`config.mk`:
```
export PLATFORM = ihp-sg13g2
export DESIGN_NAME = frame_sequencer_flat
export DESIGN_NICKNAME = d
export VERILOG_FILES = /design/src/rtl/frame_sequencer_if.sv /design/src/rtl/frame_sequencer.sv /design/src/flat_wrapper.sv
export SDC_FILE = /design/constraint.sdc
export NUM_CORES = 1
export LEC_CHECK = 0
export ABC_AREA = 0
export BUFFER_PORTS_ARGS = -buffer_cell sg13g2_buf_2
export CAP_MARGIN = 15
export CORE_MARGIN = 17
export CORE_UTILIZATION = 50
export DETAILED_ROUTE_END_ITERATION = 16
export PLACE_DENSITY = 0.72
export SLEW_MARGIN = 15
export SYNTH_ARGS = -nofsm -noshare
export SYNTH_HDL_FRONTEND = slang
export SYNTH_SLANG_ARGS = --single-unit
```
`constraint.sdc`:
```
create_clock -name clk -period 1.85 [get_ports clk]
set_input_delay 0.0925 -clock clk [delete_from_list [all_inputs] [get_ports clk]]
set_output_delay 0.0925 -clock clk [all_outputs]
set_load 0.01 [all_outputs]
```
`src/rtl/frame_sequencer_if.sv`:
```
// Object result port of the frame sequencer: captured centroid plus its id,
// offered to a downstream consumer with a valid/ready handshake.
interface frame_sequencer_if #(
  parameter int ID_W = 8
);
  logic [15:0]     cx;
  logic [15:0]     cy;
  logic [ID_W-1:0] cid;
  logic            obj_valid;
  logic            obj_ready;

  // Sequencer side: produces the object, consumes ready.
  modport master (
    output cx,
    output cy,
    output cid,
    output obj_valid,
    input  obj_ready
  );

  // Consumer side: receives the object, drives ready.
  modport slave (
    input  cx,
    input  cy,
    input  cid,
    input  obj_valid,
    output obj_ready
  );
endinterface

```
`src/rtl/frame_sequencer.sv`:
```
// Frame sequencer: streams one frame of pixel coordinates into the detection
// pipeline, drains it with a fixed number of flush cycles, then steps obj_id
// through every detected label and hands each centroid out on a valid/ready
// port. One completed frame bumps the frame counter and pulses done.
module frame_sequencer #(
  parameter int WIDTH        = 640,
  parameter int HEIGHT       = 480,
  parameter int FLUSH_CYCLES = 16,
  parameter int RD_LAT       = 2,
  parameter int ID_W         = 8
) (
  input  logic            clk,
  input  logic            reset_n,
  input  logic            start,
  input  logic            abort,
  input  logic            pix_valid,
  output logic            en,
  output logic [15:0]     x,
  output logic [15:0]     y,
  input  logic [ID_W-1:0] num_labels,
  output logic [ID_W-1:0] obj_id,
  input  logic [15:0]     obj_x,
  input  logic [15:0]     obj_y,
  frame_sequencer_if.master obj,
  output logic            busy,
  output logic            done,
  output logic [15:0]     frame
);

  localparam logic [15:0] X_LAST     = 16'(WIDTH - 1);
  localparam logic [15:0] Y_LAST     = 16'(HEIGHT - 1);
  localparam logic [15:0] FLUSH_LAST = 16'(FLUSH_CYCLES - 1);
  // WAIT lasts RD_LAT+1 cycles so top's read data has settled before capture.
  localparam logic [7:0]  WAIT_LAST  = 8'(RD_LAT);

  typedef enum logic [2:0] {
    ST_IDLE,
    ST_STREAM,
    ST_FLUSH,
    ST_SNAP,
    ST_WAIT,
    ST_HOLD,
    ST_FIN
  } state_t;

  state_t          state;
  logic [15:0]     flush_cnt;
  logic [7:0]      wait_cnt;
  logic [ID_W-1:0] count;

  // Enable follows the source while streaming; forced high while draining.
  assign en = ((state == ST_STREAM) && pix_valid) || (state == ST_FLUSH);

  // Frame sequencing FSM with all registered outputs.
  always_ff @(posedge clk or negedge reset_n) begin
    if (!reset_n) begin
      state         <= ST_IDLE;
      x             <= '0;
      y             <= '0;
      obj_id        <= '0;
      obj.cx        <= '0;
      obj.cy        <= '0;
      obj.cid       <= '0;
      obj.obj_valid <= 1'b0;
      busy          <= 1'b0;
      done          <= 1'b0;
      frame         <= '0;
      flush_cnt     <= '0;
      wait_cnt      <= '0;
      count         <= '0;
    end else begin
      done <= 1'b0;
      if (abort) begin
        // Abort wins over every other event, including a same-cycle start.
        state         <= ST_IDLE;
        busy          <= 1'b0;
        x             <= '0;
        y             <= '0;
        obj.obj_valid <= 1'b0;
      end else begin
        case (state)
          ST_IDLE: begin
            if (start) begin
              state <= ST_STREAM;
              busy  <= 1'b1;
              x     <= '0;
              y     <= '0;
            end
          end

          ST_STREAM: begin
            if (pix_valid) begin
              if (x == X_LAST) begin
                if (y == Y_LAST) begin
                  // Last pixel: coordinates stay parked on it during flush.
                  state     <= ST_FLUSH;
                  flush_cnt <= '0;
                end else begin
                  x <= '0;
                  y <= y + 16'd1;
                end
              end else begin
                x <= x + 16'd1;
              end
            end
          end

          ST_FLUSH: begin
            if (flush_cnt == FLUSH_LAST) begin
              state <= ST_SNAP;
            end else begin
              flush_cnt <= flush_cnt + 16'd1;
            end
          end

          ST_SNAP: begin
            // Label count is frozen here; later changes on num_labels are ignored.
            count <= num_labels;
            if (num_labels == '0) begin
              state <= ST_FIN;
              done  <= 1'b1;
              frame <= frame + 16'd1;
            end else begin
              state    <= ST_WAIT;
              obj_id   <= ID_W'(1);
              wait_cnt <= '0;
            end
          end

          ST_WAIT: begin
            if (wait_cnt == WAIT_LAST) begin
              state         <= ST_HOLD;
              obj.cx        <= obj_x;
              obj.cy        <= obj_y;
              obj.cid       <= obj_id;
              obj.obj_valid <= 1'b1;
            end else begin
              wait_cnt <= wait_cnt + 8'd1;
            end
          end

          ST_HOLD: begin
            if (obj.obj_ready) begin
              obj.obj_valid <= 1'b0;
              // Compare before increment so a full-scale count never wraps obj_id.
              if (obj_id == count) begin
                state <= ST_FIN;
                done  <= 1'b1;
                frame <= frame + 16'd1;
              end else begin
                state    <= ST_WAIT;
                obj_id   <= obj_id + ID_W'(1);
                wait_cnt <= '0;
              end
            end
          end

          ST_FIN: begin
            state <= ST_IDLE;
            busy  <= 1'b0;
          end

          default: begin
            state <= ST_IDLE;
            busy  <= 1'b0;
          end
        endcase
      end
    end
  end

endmodule

```
`src/flat_wrapper.sv`:
```
// flat-port wrapper written by rule: the top's interface ports become plain ports
module frame_sequencer_flat 
#(
  parameter int WIDTH        = 640,
  parameter int HEIGHT       = 480,
  parameter int FLUSH_CYCLES = 16,
  parameter int RD_LAT       = 2,
  parameter int ID_W         = 8
)
  (clk, reset_n, start, abort, pix_valid, en, x, y, num_labels, obj_id, obj_x, obj_y, busy, done, frame, obj_cx, obj_cy, obj_cid, obj_obj_valid, obj_obj_ready);
  frame_sequencer_if #(.ID_W(ID_W)) obj_i ();
  input  logic clk;
  input  logic reset_n;
  input  logic start;
  input  logic abort;
  input  logic pix_valid;
  output logic en;
  output logic [15:0] x;
  output logic [15:0] y;
  input  logic [ID_W-1:0] num_labels;
  output logic [ID_W-1:0] obj_id;
  input  logic [15:0] obj_x;
  input  logic [15:0] obj_y;
  output logic busy;
  output logic done;
  output logic [15:0] frame;
  output wire logic [$bits(obj_i.cx)-1:0] obj_cx;
  output wire logic [$bits(obj_i.cy)-1:0] obj_cy;
  output wire logic [$bits(obj_i.cid)-1:0] obj_cid;
  output wire logic [$bits(obj_i.obj_valid)-1:0] obj_obj_valid;
  input wire logic [$bits(obj_i.obj_ready)-1:0] obj_obj_ready;
  assign obj_cx = obj_i.cx;
  assign obj_cy = obj_i.cy;
  assign obj_cid = obj_i.cid;
  assign obj_obj_valid = obj_i.obj_valid;
  assign obj_i.obj_ready = obj_obj_ready;
  frame_sequencer #(.WIDTH(WIDTH), .HEIGHT(HEIGHT), .FLUSH_CYCLES(FLUSH_CYCLES), .RD_LAT(RD_LAT), .ID_W(ID_W)) u_core (.clk(clk), .reset_n(reset_n), .start(start), .abort(abort), .pix_valid(pix_valid), .en(en), .x(x), .y(y), .num_labels(num_labels), .obj_id(obj_id), .obj_x(obj_x), .obj_y(obj_y), .obj(obj_i), .busy(busy), .done(done), .frame(frame));
endmodule
```
==> out/results.tsv, run 1 <==
metric	value	unit
vias	6177	
layout net count	986	
largest cells by area after synthesis	dfrbpq_1, mux2_1, o21ai_1	
Post-CTS Setup Inserts	0	
Tapcells	0	
global route overflow	0	
Clock Latency Late Sink	0.37	ns
initial antenna violation count	0	
H-tree depth	5	
status	complete, but fails checks	
Distinct cells, synth	33	
final hold vios	0	
switching pwr	1.91	mW
final cell utilization of the core	65.4	%
worst min path class	in -> reg	
post-synth top area share	53.2	%
failing checks	fanout limit	
Chip Width	191	um
RSZ-0062 raised after global routing	no	
I/O Buffers	145	
I/O pin count	146	
Power Density	589	mW/mm2
Clock transition at path regs	0.03	ns
Comb pwr share	11.7	%
Peak Freq	610	MHz
vias in the first global route	6094	
top-count cell post-synth	dfrbpq_1	
Period Utilization, post-route	88.5	%
post-route insts no fill	944	
relative slew slack	78.7	%
Mapped Nets	737	
Highest Signal Layer	Metal4	
DR WL Metal4	851	um
drt total wl	27.1	mm
cell taking the most area after synthesis	dfrbpq_1	
setup TNS	0	ns
CTS Buf Count	49	
GRT Util Overall	9.89	%
part of the power in registers	49.3	%
Synthesis Warnings	1	
Final setup violation count	0	
P&R area growth vs syn	28.6	%
CTS sink cnt	134	
TritonRoute pass-1 iters	5	
Slew @ Worst Pin	0.533	ns
max-fanout violation count	1	
Core Area	0.0243	mm2
Synth Register Bits	134	
post-CTS sizing	0	
Starting Density	50.9	%
crit path capture type	flop	
Peak VDD IR	14.5	mV
WP data required	2.10	ns
Worst Skew	0.00707	ns
first-pass GRT wire length	41.9	mm
CTS tree	done	
Die ar.	0.0365	mm2
kind of critical path	reg -> reg	
Clk pwr share	39.0	%
die height	191	um
CTS Root Cell	buf_8	
largest net degree at the start of global routing	17	
switch share	20.4	%
post-synthesis average cell area	17.9	um2
dpl hpwl	19.2	mm
Via density	6.54	
dpl cells	847	
Mapped Cells	691	
total chip power	9.35	mW
maximum capacitance violations	0	
crit path DAT	1.89	ns
ANT cells	0	
Mapped Area	0.0123	mm2
Residual DRC	0	
routed length per placed instance	28.7	um
wl on Metal2	14.9	mm
max-slew violation count	0	
post-synthesis sequential area ratio	53.2	%
row count	41	
Tmin final	1.64	ns
Lkg Pwr	661	nW
layout cell share with drive strength beyond 1	22.2	%
Max FO, Critical Path	8	
cell-internal power	7.44	mW
initial drt markers	438	
Main synth FF type	dfrbpq_1	
Metal3 Wirelength	11.4	mm
RD Place Congestion	0.511	
CP Launch Type	flop	
Max Root-Sink Buffers	3	
Routed Antenna Nets	0	
Synth top cells by count	dfrbpq_1, o21ai_1, mux2_1, nor2_1, nand2_1	
==> worst max-delay path: stages (launching register included) <==
cell and delay [ns]:
dfrbpq_1 0.23, nand3_1 0.23, nor4_1 0.28, nand4_1 0.19, a221oi_1 0.19, buf_1 0.20, nor2b_1 0.15, o21ai_1 0.06
==> per-layer routing <==
metal	global-route usage, %	vias to the layer above
Metal5	0	-
Metal2	26.3	2934
Metal1	-	3051
Metal4	0	0
Metal3	14.6	192
==> cell type report <==
| class | count | area (um2) |
|---|---|---|
| fill | 1084 | 8380 |
| sequential | 134 | 6560 |
| multi-input combinational | 476 | 5140 |
| timing repair buffer | 244 | 2440 |
| clock buffer | 49 | 1500 |
| inverter | 35 | 191 |
| clock inverter | 6 | 32.7 |
==> worst paths after layout <==
path                                                   start                          endpoint  slack, ns  cells after the start
min in group asynchronous                            reset_n    u_core.wait_cnt[0]$_DFFE_PN0P_       0.36                      2
worst min register to register  u_core.frame[15]$_DFFE_PN0P_      u_core.frame[15]$_DFFE_PN0P_       0.28                      1
worst max register to register       u_core.y[6]$_DFFE_PN0P_   u_core.flush_cnt[7]$_DFFE_PN0P_       0.21                      7
worst min-delay path                           obj_obj_ready  u_core.obj.obj_valid$_DFFE_PN0P_       0.03                      4
max in group asynchronous                            reset_n     u_core.obj.cx[12]$_DFFE_PN0P_       0.85                      5
worst max-delay path                 u_core.y[6]$_DFFE_PN0P_   u_core.flush_cnt[7]$_DFFE_PN0P_       0.21                      7
==> power by group through the flow <==
stage	combinational [mW]	sequential [mW]	clock (mW)
2_1_floorplan	0.736	4.56	0
4_1_cts	1.09	4.61	3.66
3_5_place_dp	1.02	4.64	0
5_1_grt	1.20	4.65	3.80
3_3_place_gp	0.993	4.62	0
6_report	1.09	4.62	3.64
==> through the flow <==
stage / setup slack [ns] / area [um2] / hold slack, ns
4_1_cts: 0.204 / 15900 / 0.0215
3_3_place_gp: 0.274 / 13600 / 0.252
2_1_floorplan: 0.336 / 12300 / 0.190
5_1_grt: 0.0432 / 15900 / 0.0353
6_report: 0.212 / 15900 / 0.0298
3_5_place_dp: 0.205 / 13600 / 0.258
==> what timing repair did <==
action | 4_1_cts | 5_1_grt
hold endpoints to repair | 42 | 0
setup endpoints to repair | 0 | 0
hold buffers | 42 | 0
==> cells in the final DEF (no fill, tap or decap), types with 4 or more instances in the layout <==
| cell type | synthesis | final |
|---|---|---|
| buf_16 | 0 | 16 |
| nor4_2 | 4 | 4 |
| o21ai_1 | 71 | 71 |
| dfrbpq_1 | 134 | 134 |
| inv_1 | 35 | 41 |
| nand2b_1 | 18 | 18 |
| or3_1 | 4 | 4 |
| buf_1 | 23 | 50 |
| nand4_1 | 24 | 24 |
| nand3b_1 | 10 | 10 |
| a21o_1 | 11 | 11 |
| xor2_1 | 7 | 7 |
| a21oi_1 | 30 | 30 |
| nand3_1 | 33 | 33 |
| nor3_1 | 20 | 20 |
| mux2_1 | 51 | 51 |
| or4_1 | 6 | 6 |
| buf_8 | 4 | 33 |
| buf_2 | 16 | 150 |
| nand2_1 | 39 | 39 |
| and2_1 | 14 | 14 |
| or2_1 | 11 | 11 |
| nor4_1 | 13 | 13 |
| nor2_1 | 49 | 49 |
| a22oi_1 | 16 | 16 |
| dlygate4sd3_1 | 0 | 42 |
| xnor2_1 | 23 | 23 |
| nor2b_1 | 5 | 5 |
| and4_1 | 11 | 11 |
==> cells by family after synthesis <==
family                    after synthesis  share of synthesized area, %
and+or+nand+nor                       265                          20.4
DFF                                   134                          53.2
AOI/OAI and AO/OA                     130                          10.2
buffers and inverters                  81                          5.19
muxes                                  51                          7.50
xor gates and xnor gates               30                          3.53
==> registers in the layout, indices dropped and copies added, names as in the netlist, 8 cells and up <==
signal	cells
u_core.count	8
u_core.flush_cnt	16
u_core.frame	16
u_core.obj.cid	8
u_core.obj.cx	16
u_core.obj.cy	16
u_core.obj_id	8
u_core.wait_cnt	8
u_core.x	16
u_core.y	16
(Power assumes the default switching activity.)
==> inputs of run 2 (changes only) <==
RECOVER_POWER = 100   (was default)
==> out/results.tsv, run 2 (same netlist as run 1, synthesis figures left out) <==
metric	value	unit	change
initial drt markers	414		-5.5%
critical-path cell list	and4_1 > and4_1 > and2_1 > a21oi_1 > nor2_1 > buf_2 > o21ai_1		
slowest CP cell	nor2_1		
CTS sink cnt	134		unchanged
drt total wl	26.9	mm	-0.79%
Core Area	0.0243	mm2	unchanged
Routed Antenna Nets	0		unchanged
RSZ-0062 raised after global routing	no		
crit path capture type	flop		
GRT Util Overall	9.89	%	unchanged
vias in the first global route	6094		unchanged
Chip Width	191	um	unchanged
RD Place Congestion	0.511		unchanged
H-tree depth	5		unchanged
Top cell by count, worst path	and4_1		
Die ar.	0.0365	mm2	unchanged
CTS Root Cell	buf_8		
layout cell share with drive strength beyond 1	10.7	%	-12 points
Critical path buffers and inverters	1		unchanged
worst r2r src	u_core.x[0]$_DFFE_PN0P_		
status	complete, but fails checks		
Post-CTS Setup Inserts	0		unchanged
Slew @ Worst Pin	0.524	ns	-0.00944 ns
Clk pwr share	39.1	%	about the same
Final setup violation count	0		unchanged
Critical Path Stages	7		unchanged
cell-internal power	7.42	mW	-0.37%
Peak Freq	589	MHz	-3.5%
total chip power	9.32	mW	-0.37%
CP peak stage delay	0.30	ns	+0.02 ns
Max FO, Critical Path	8		unchanged
Clock transition at path regs	0.03	ns	about the same
Power Density	595	mW/mm2	+1.0%
initial antenna violation count	0		unchanged
P&R area growth vs syn	26.8	%	
Tapcells	0		unchanged
setup TNS	0	ns	unchanged
TritonRoute pass-1 iters	5		unchanged
Starting Density	50.9	%	unchanged
switching pwr	1.90	mW	-0.34%
first-pass GRT wire length	41.9	mm	unchanged
Period Utilization, post-route	91.7	%	+3.2 points
vias	6161		-0.26%
CP Launch Type	flop		
R2R setup slack	0.15	ns	-0.06 ns
CP startpoint	u_core.x[0]$_DFFE_PN0P_		
post-route insts no fill	944		unchanged
Peak VDD IR	14.5	mV	about the same
WP data required	2.09	ns	about the same
R2R cell count	7		unchanged
crit path to	u_core.y[8]$_DFFE_PN0P_		
Max Root-Sink Buffers	3		unchanged
layout net count	986		unchanged
CTS tree	done		
final cell utilization of the core	64.6	%	-0.88 points
dpl cells	847		unchanged
switch share	20.4	%	about the same
Worst Skew	0.00707	ns	+0.00000186 ns
max-fanout violation count	1		unchanged
relative slew slack	79.1	%	+0.38 points
largest net degree at the start of global routing	17		unchanged
kind of critical path	reg -> reg		
I/O pin count	146		unchanged
Via density	6.53		-0.26%
routed length per placed instance	28.5	um	-0.79%
RR Endpoint	u_core.y[8]$_DFFE_PN0P_		
failing checks	fanout limit		
part of the power in registers	49.5	%	+0.2 points
Comb pwr share	11.4	%	-0.3 points
global route overflow	0		unchanged
die height	191	um	unchanged
commonest cells after routing, fill and taps aside	buf_1, dfrbpq_1, o21ai_1, nor2_1, mux2_1		
maximum capacitance violations	0		unchanged
final hold vios	0		unchanged
I/O Buffers	145		unchanged
Clock Latency Late Sink	0.37	ns	about the same
ANT cells	0		unchanged
worst min path class	in -> reg		
CTS Buf Count	49		unchanged
Tmin final	1.70	ns	+0.0586 ns
max-slew violation count	0		unchanged
dpl hpwl	19.2	mm	unchanged
Lkg Pwr	657	nW	-0.56%
row count	41		unchanged
crit path DAT	1.94	ns	+0.05 ns
hold_ws	0.0268	ns	-0.00306 ns
most common cell after layout, fill and taps aside	buf_1		
critical path's top delay family	simple AND/OR/NAND/NOR gates		
Residual DRC	0		unchanged
run 2: changes by cell type in the layout (fill, tap and decap cells not counted):
cell	before	now
a21oi_1	30	31
a21oi_2	1	0
buf_1	50	155
buf_2	150	45
nor2_1	49	51
nor2_2	2	0
nor4_1	13	14
nor4_2	4	3
run 2: worst min path at each step:
stage | start | end | slack [ns] | cells past startpoint
5_1_grt | obj_obj_ready | u_core.obj.obj_valid$_DFFE_PN0P_ | 0.04 | 4
2_1_floorplan | reset_n | u_core.busy$_DFFE_PN0P_ | 0.19 | 0
3_3_place_gp | abort | u_core.busy$_DFFE_PN0P_ | 0.25 | 2
6_report | obj_obj_ready | u_core.obj.obj_valid$_DFFE_PN0P_ | 0.03 | 4
4_1_cts | obj_obj_ready | u_core.obj.obj_valid$_DFFE_PN0P_ | 0.02 | 4
3_5_place_dp | abort | u_core.busy$_DFFE_PN0P_ | 0.26 | 2
run 2: area by class of cell:
class | instances | area [um2]
fillers | 1156 | 8590
flip-flops and latches | 134 | 6560
multi-input cells | 476 | 5120
repair buffers | 244 | 2250
clock buffers | 49 | 1500
inverters | 35 | 191
clock inverters | 6 | 32.7
run 2: per-layer routing:
| layer | global-route usage (%) | routed length, um |
|---|---|---|
| Metal5 | 0 | 20 |
| Metal4 | 0 | 836 |
| Metal3 | 14.6 | 11300 |
| Metal2 | 26.3 | 14700 |
run 2: worst min-delay path, cell delays in order:
cell     delay [ns]
buf_2          0.06
inv_1          0.04
o21ai_1        0.11
a21oi_1        0.06
run 2: power groups by stage:
stage               clock network, mW  logic [mW]  registers, mW
finish                           3.64        1.06           4.61
detailed placement                  0        1.02           4.64
global placement                    0       0.993           4.62
floorplan                           0       0.736           4.56
global route                     3.80        1.17           4.65
CTS                              3.66        1.09           4.61
run 2: stage by stage:
| stage | cell area [um2] | worst slack [ns] |
|---|---|---|
| after floorplan | 12300 | 0.336 |
| after global placement | 13600 | 0.274 |
| after detailed placement | 13600 | 0.205 |
| after CTS | 15900 | 0.204 |
| after global routing | 15700 | 0.0390 |
| final | 15700 | 0.153 |
run 2: what timing repair did:
action	in CTS	in global routing
hold endpoints to repair	42	0
hold buffers	42	0
gates resized for setup	0	0
==> inputs of run 3 (changes only) <==
CORE_UTILIZATION = 35   (was 50)
PLACE_DENSITY = 0.52   (was 0.72)
==> out/results.tsv, run 3 (same netlist as run 1, synthesis figures left out) <==
metric	value	unit	change
status	complete, but fails checks		
failing checks	fanout limit		
Place WS	0.132	ns	-0.0730 ns
dpl hpwl	20.7	mm	+7.4%
layout cell share with drive strength beyond 1	11.3	%	+0.59 points
ANT cells	0		unchanged
Tapcells	0		unchanged
maximum capacitance violations	0		unchanged
register area	0.00656	mm2	unchanged
row count	49		+20%
H-tree depth	5		unchanged
Chip Width	222	um	+16%
Max Root-Sink Buffers	3		unchanged
total chip power	9.34	mW	+0.28%
Clock transition at path regs	0.02	ns	about the same
routed length per placed instance	28.6	um	+0.62%
Tmin final	1.71	ns	+0.0112 ns
first-pass GRT wire length	43.1	mm	+2.7%
Peak VDD IR	9.16	mV	-37%
Design Area, Final	0.0158	mm2	+0.78%
Core Area	0.0347	mm2	+43%
CTS sink cnt	134		unchanged
I/O Buffers	145		unchanged
most common cell after layout, fill and taps aside	buf_1		
global route overflow	0		unchanged
number of fill cells	2087		+81%
Residual DRC	0		unchanged
Post-DP Area	0.0137	mm2	+0.72%
final hold vios	0		unchanged
Worst Skew	0.0211	ns	+0.0140 ns
WP data required	2.09	ns	about the same
I/O pin count	146		unchanged
final worst setup slack	0.142	ns	-0.0112 ns
kind of critical path	in -> reg		
Routed Antenna Nets	0		unchanged
die height	222	um	+16%
Peak Freq	586	MHz	-0.66%
CTS tree	done		
CP Launch Type	input pin		
crit path capture type	flop		
max-slew violation count	0		unchanged
Slew @ Worst Pin	0.465	ns	-0.0583 ns
Clock Latency Late Sink	0.38	ns	about the same
hold_ws	0.0268	ns	-0.00000150 ns
Power Density	592	mW/mm2	-0.50%
vias	5967		-3.1%
commonest cells after routing, fill and taps aside	buf_1, dfrbpq_1, o21ai_1, mux2_1		
worst min path class	in -> reg		
GRT Util Overall	7.46	%	-2.4 points
relative slew slack	81.4	%	+2.3 points
Max FO, Critical Path	8		unchanged
vias in the first global route	6258		+2.7%
largest net degree at the start of global routing	17		unchanged
TritonRoute pass-1 iters	4		-1
footprint of the multi-input gates	0.00514	mm2	+0.50%
max-fanout violation count	1		unchanged
initial antenna violation count	0		unchanged
Period Utilization, post-route	92.3	%	+0.61 points
Starting Density	35.6	%	-15 points
initial drt markers	334		-19%
layout net count	999		+1.3%
Die ar.	0.0492	mm2	+35%
Via density	6.24		-4.5%
Final setup violation count	0		unchanged
drt total wl	27.4	mm	+2.0%
CTS Buf Count	49		unchanged
P&R area growth vs syn	27.8	%	
Lkg Pwr	1280	nW	+94%
CTS Root Cell	buf_8		
RD Place Congestion	0.499		-2.4%
crit path DAT	1.95	ns	about the same
[run 3: changes by cell type in the layout (fill, tap and decap cells not counted), sizes merged]
cell,delta
buf,+14
dlygate4sd3,-1
[run 3: area by class of cell]
| class | count | area share, % |
|---|---|---|
| multi-input cells | 476 | 32.6 |
| clock inverters | 6 | 0.207 |
| flip-flops and latches | 134 | 41.6 |
| repair buffers | 257 | 14.9 |
| inverters | 35 | 1.21 |
| clock buffers | 49 | 9.53 |
[run 3: path summary, 6_finish.rpt]
kind / startpoint / to / slack (ns) / cells after the start
setup / recovery: num_labels[2] / u_core.frame[9]$_DFFE_PN0P_ / 0.14 / 10
hold / removal: obj_obj_ready / u_core.obj.obj_valid$_DFFE_PN0P_ / 0.03 / 4
setup reg to reg: u_core.x[2]$_DFFE_PN0P_ / u_core.flush_cnt[12]$_DFFE_PN0P_ / 0.14 / 7
hold reg to reg: u_core.frame[15]$_DFFE_PN0P_ / u_core.frame[15]$_DFFE_PN0P_ / 0.28 / 1
max in group asynchronous: reset_n / u_core.x[3]$_DFFE_PN0P_ / 1.20 / 3
min in group asynchronous: reset_n / u_core.wait_cnt[6]$_DFFE_PN0P_ / 0.32 / 2
[run 3: per-stage QoR]
stage               std cells  setup TNS (ns)  utilization [%]
floorplan                 691               0                -
detailed placement        860               0             39.6
global placement          860               0             39.6
global route              957        -0.00981             45.5
finish                    957               0             45.5
CTS                       956               0             46.0
[run 3: power by group]
part           switching (mW)  internal (mW)
Sequential              0.210           4.38
Clock                    1.08           2.57
Combinational           0.616          0.484
[run 3: critical path, cell delays in order]
cell and delay, ns:
dlygate4sd3_1 0.36, buf_2 0.09, nor4_1 0.35, a21o_1 0.20
nand3b_1 0.18, nor3_1 0.13, buf_1 0.19, buf_1 0.13
nand3_1 0.10, xnor2_1 0.12
[run 3: metal layers]
layer | GRT usage [%] | wire, um | vias to the layer above
Metal3 | 12.2 | 12700 | 90
Metal4 | 0 | 306 | 0
Metal2 | 18.3 | 14400 | 2808
Metal1 | - | - | 3069
Metal5 | 0 | 0 | -
[run 3: repair_timing]
action | in CTS | in global routing
gates resized for setup | 0 | 1
hold endpoints to repair | 42 | 0
setup endpoints to repair | 0 | 6
setup buffers | 0 | 1
hold buffers | 41 | 0
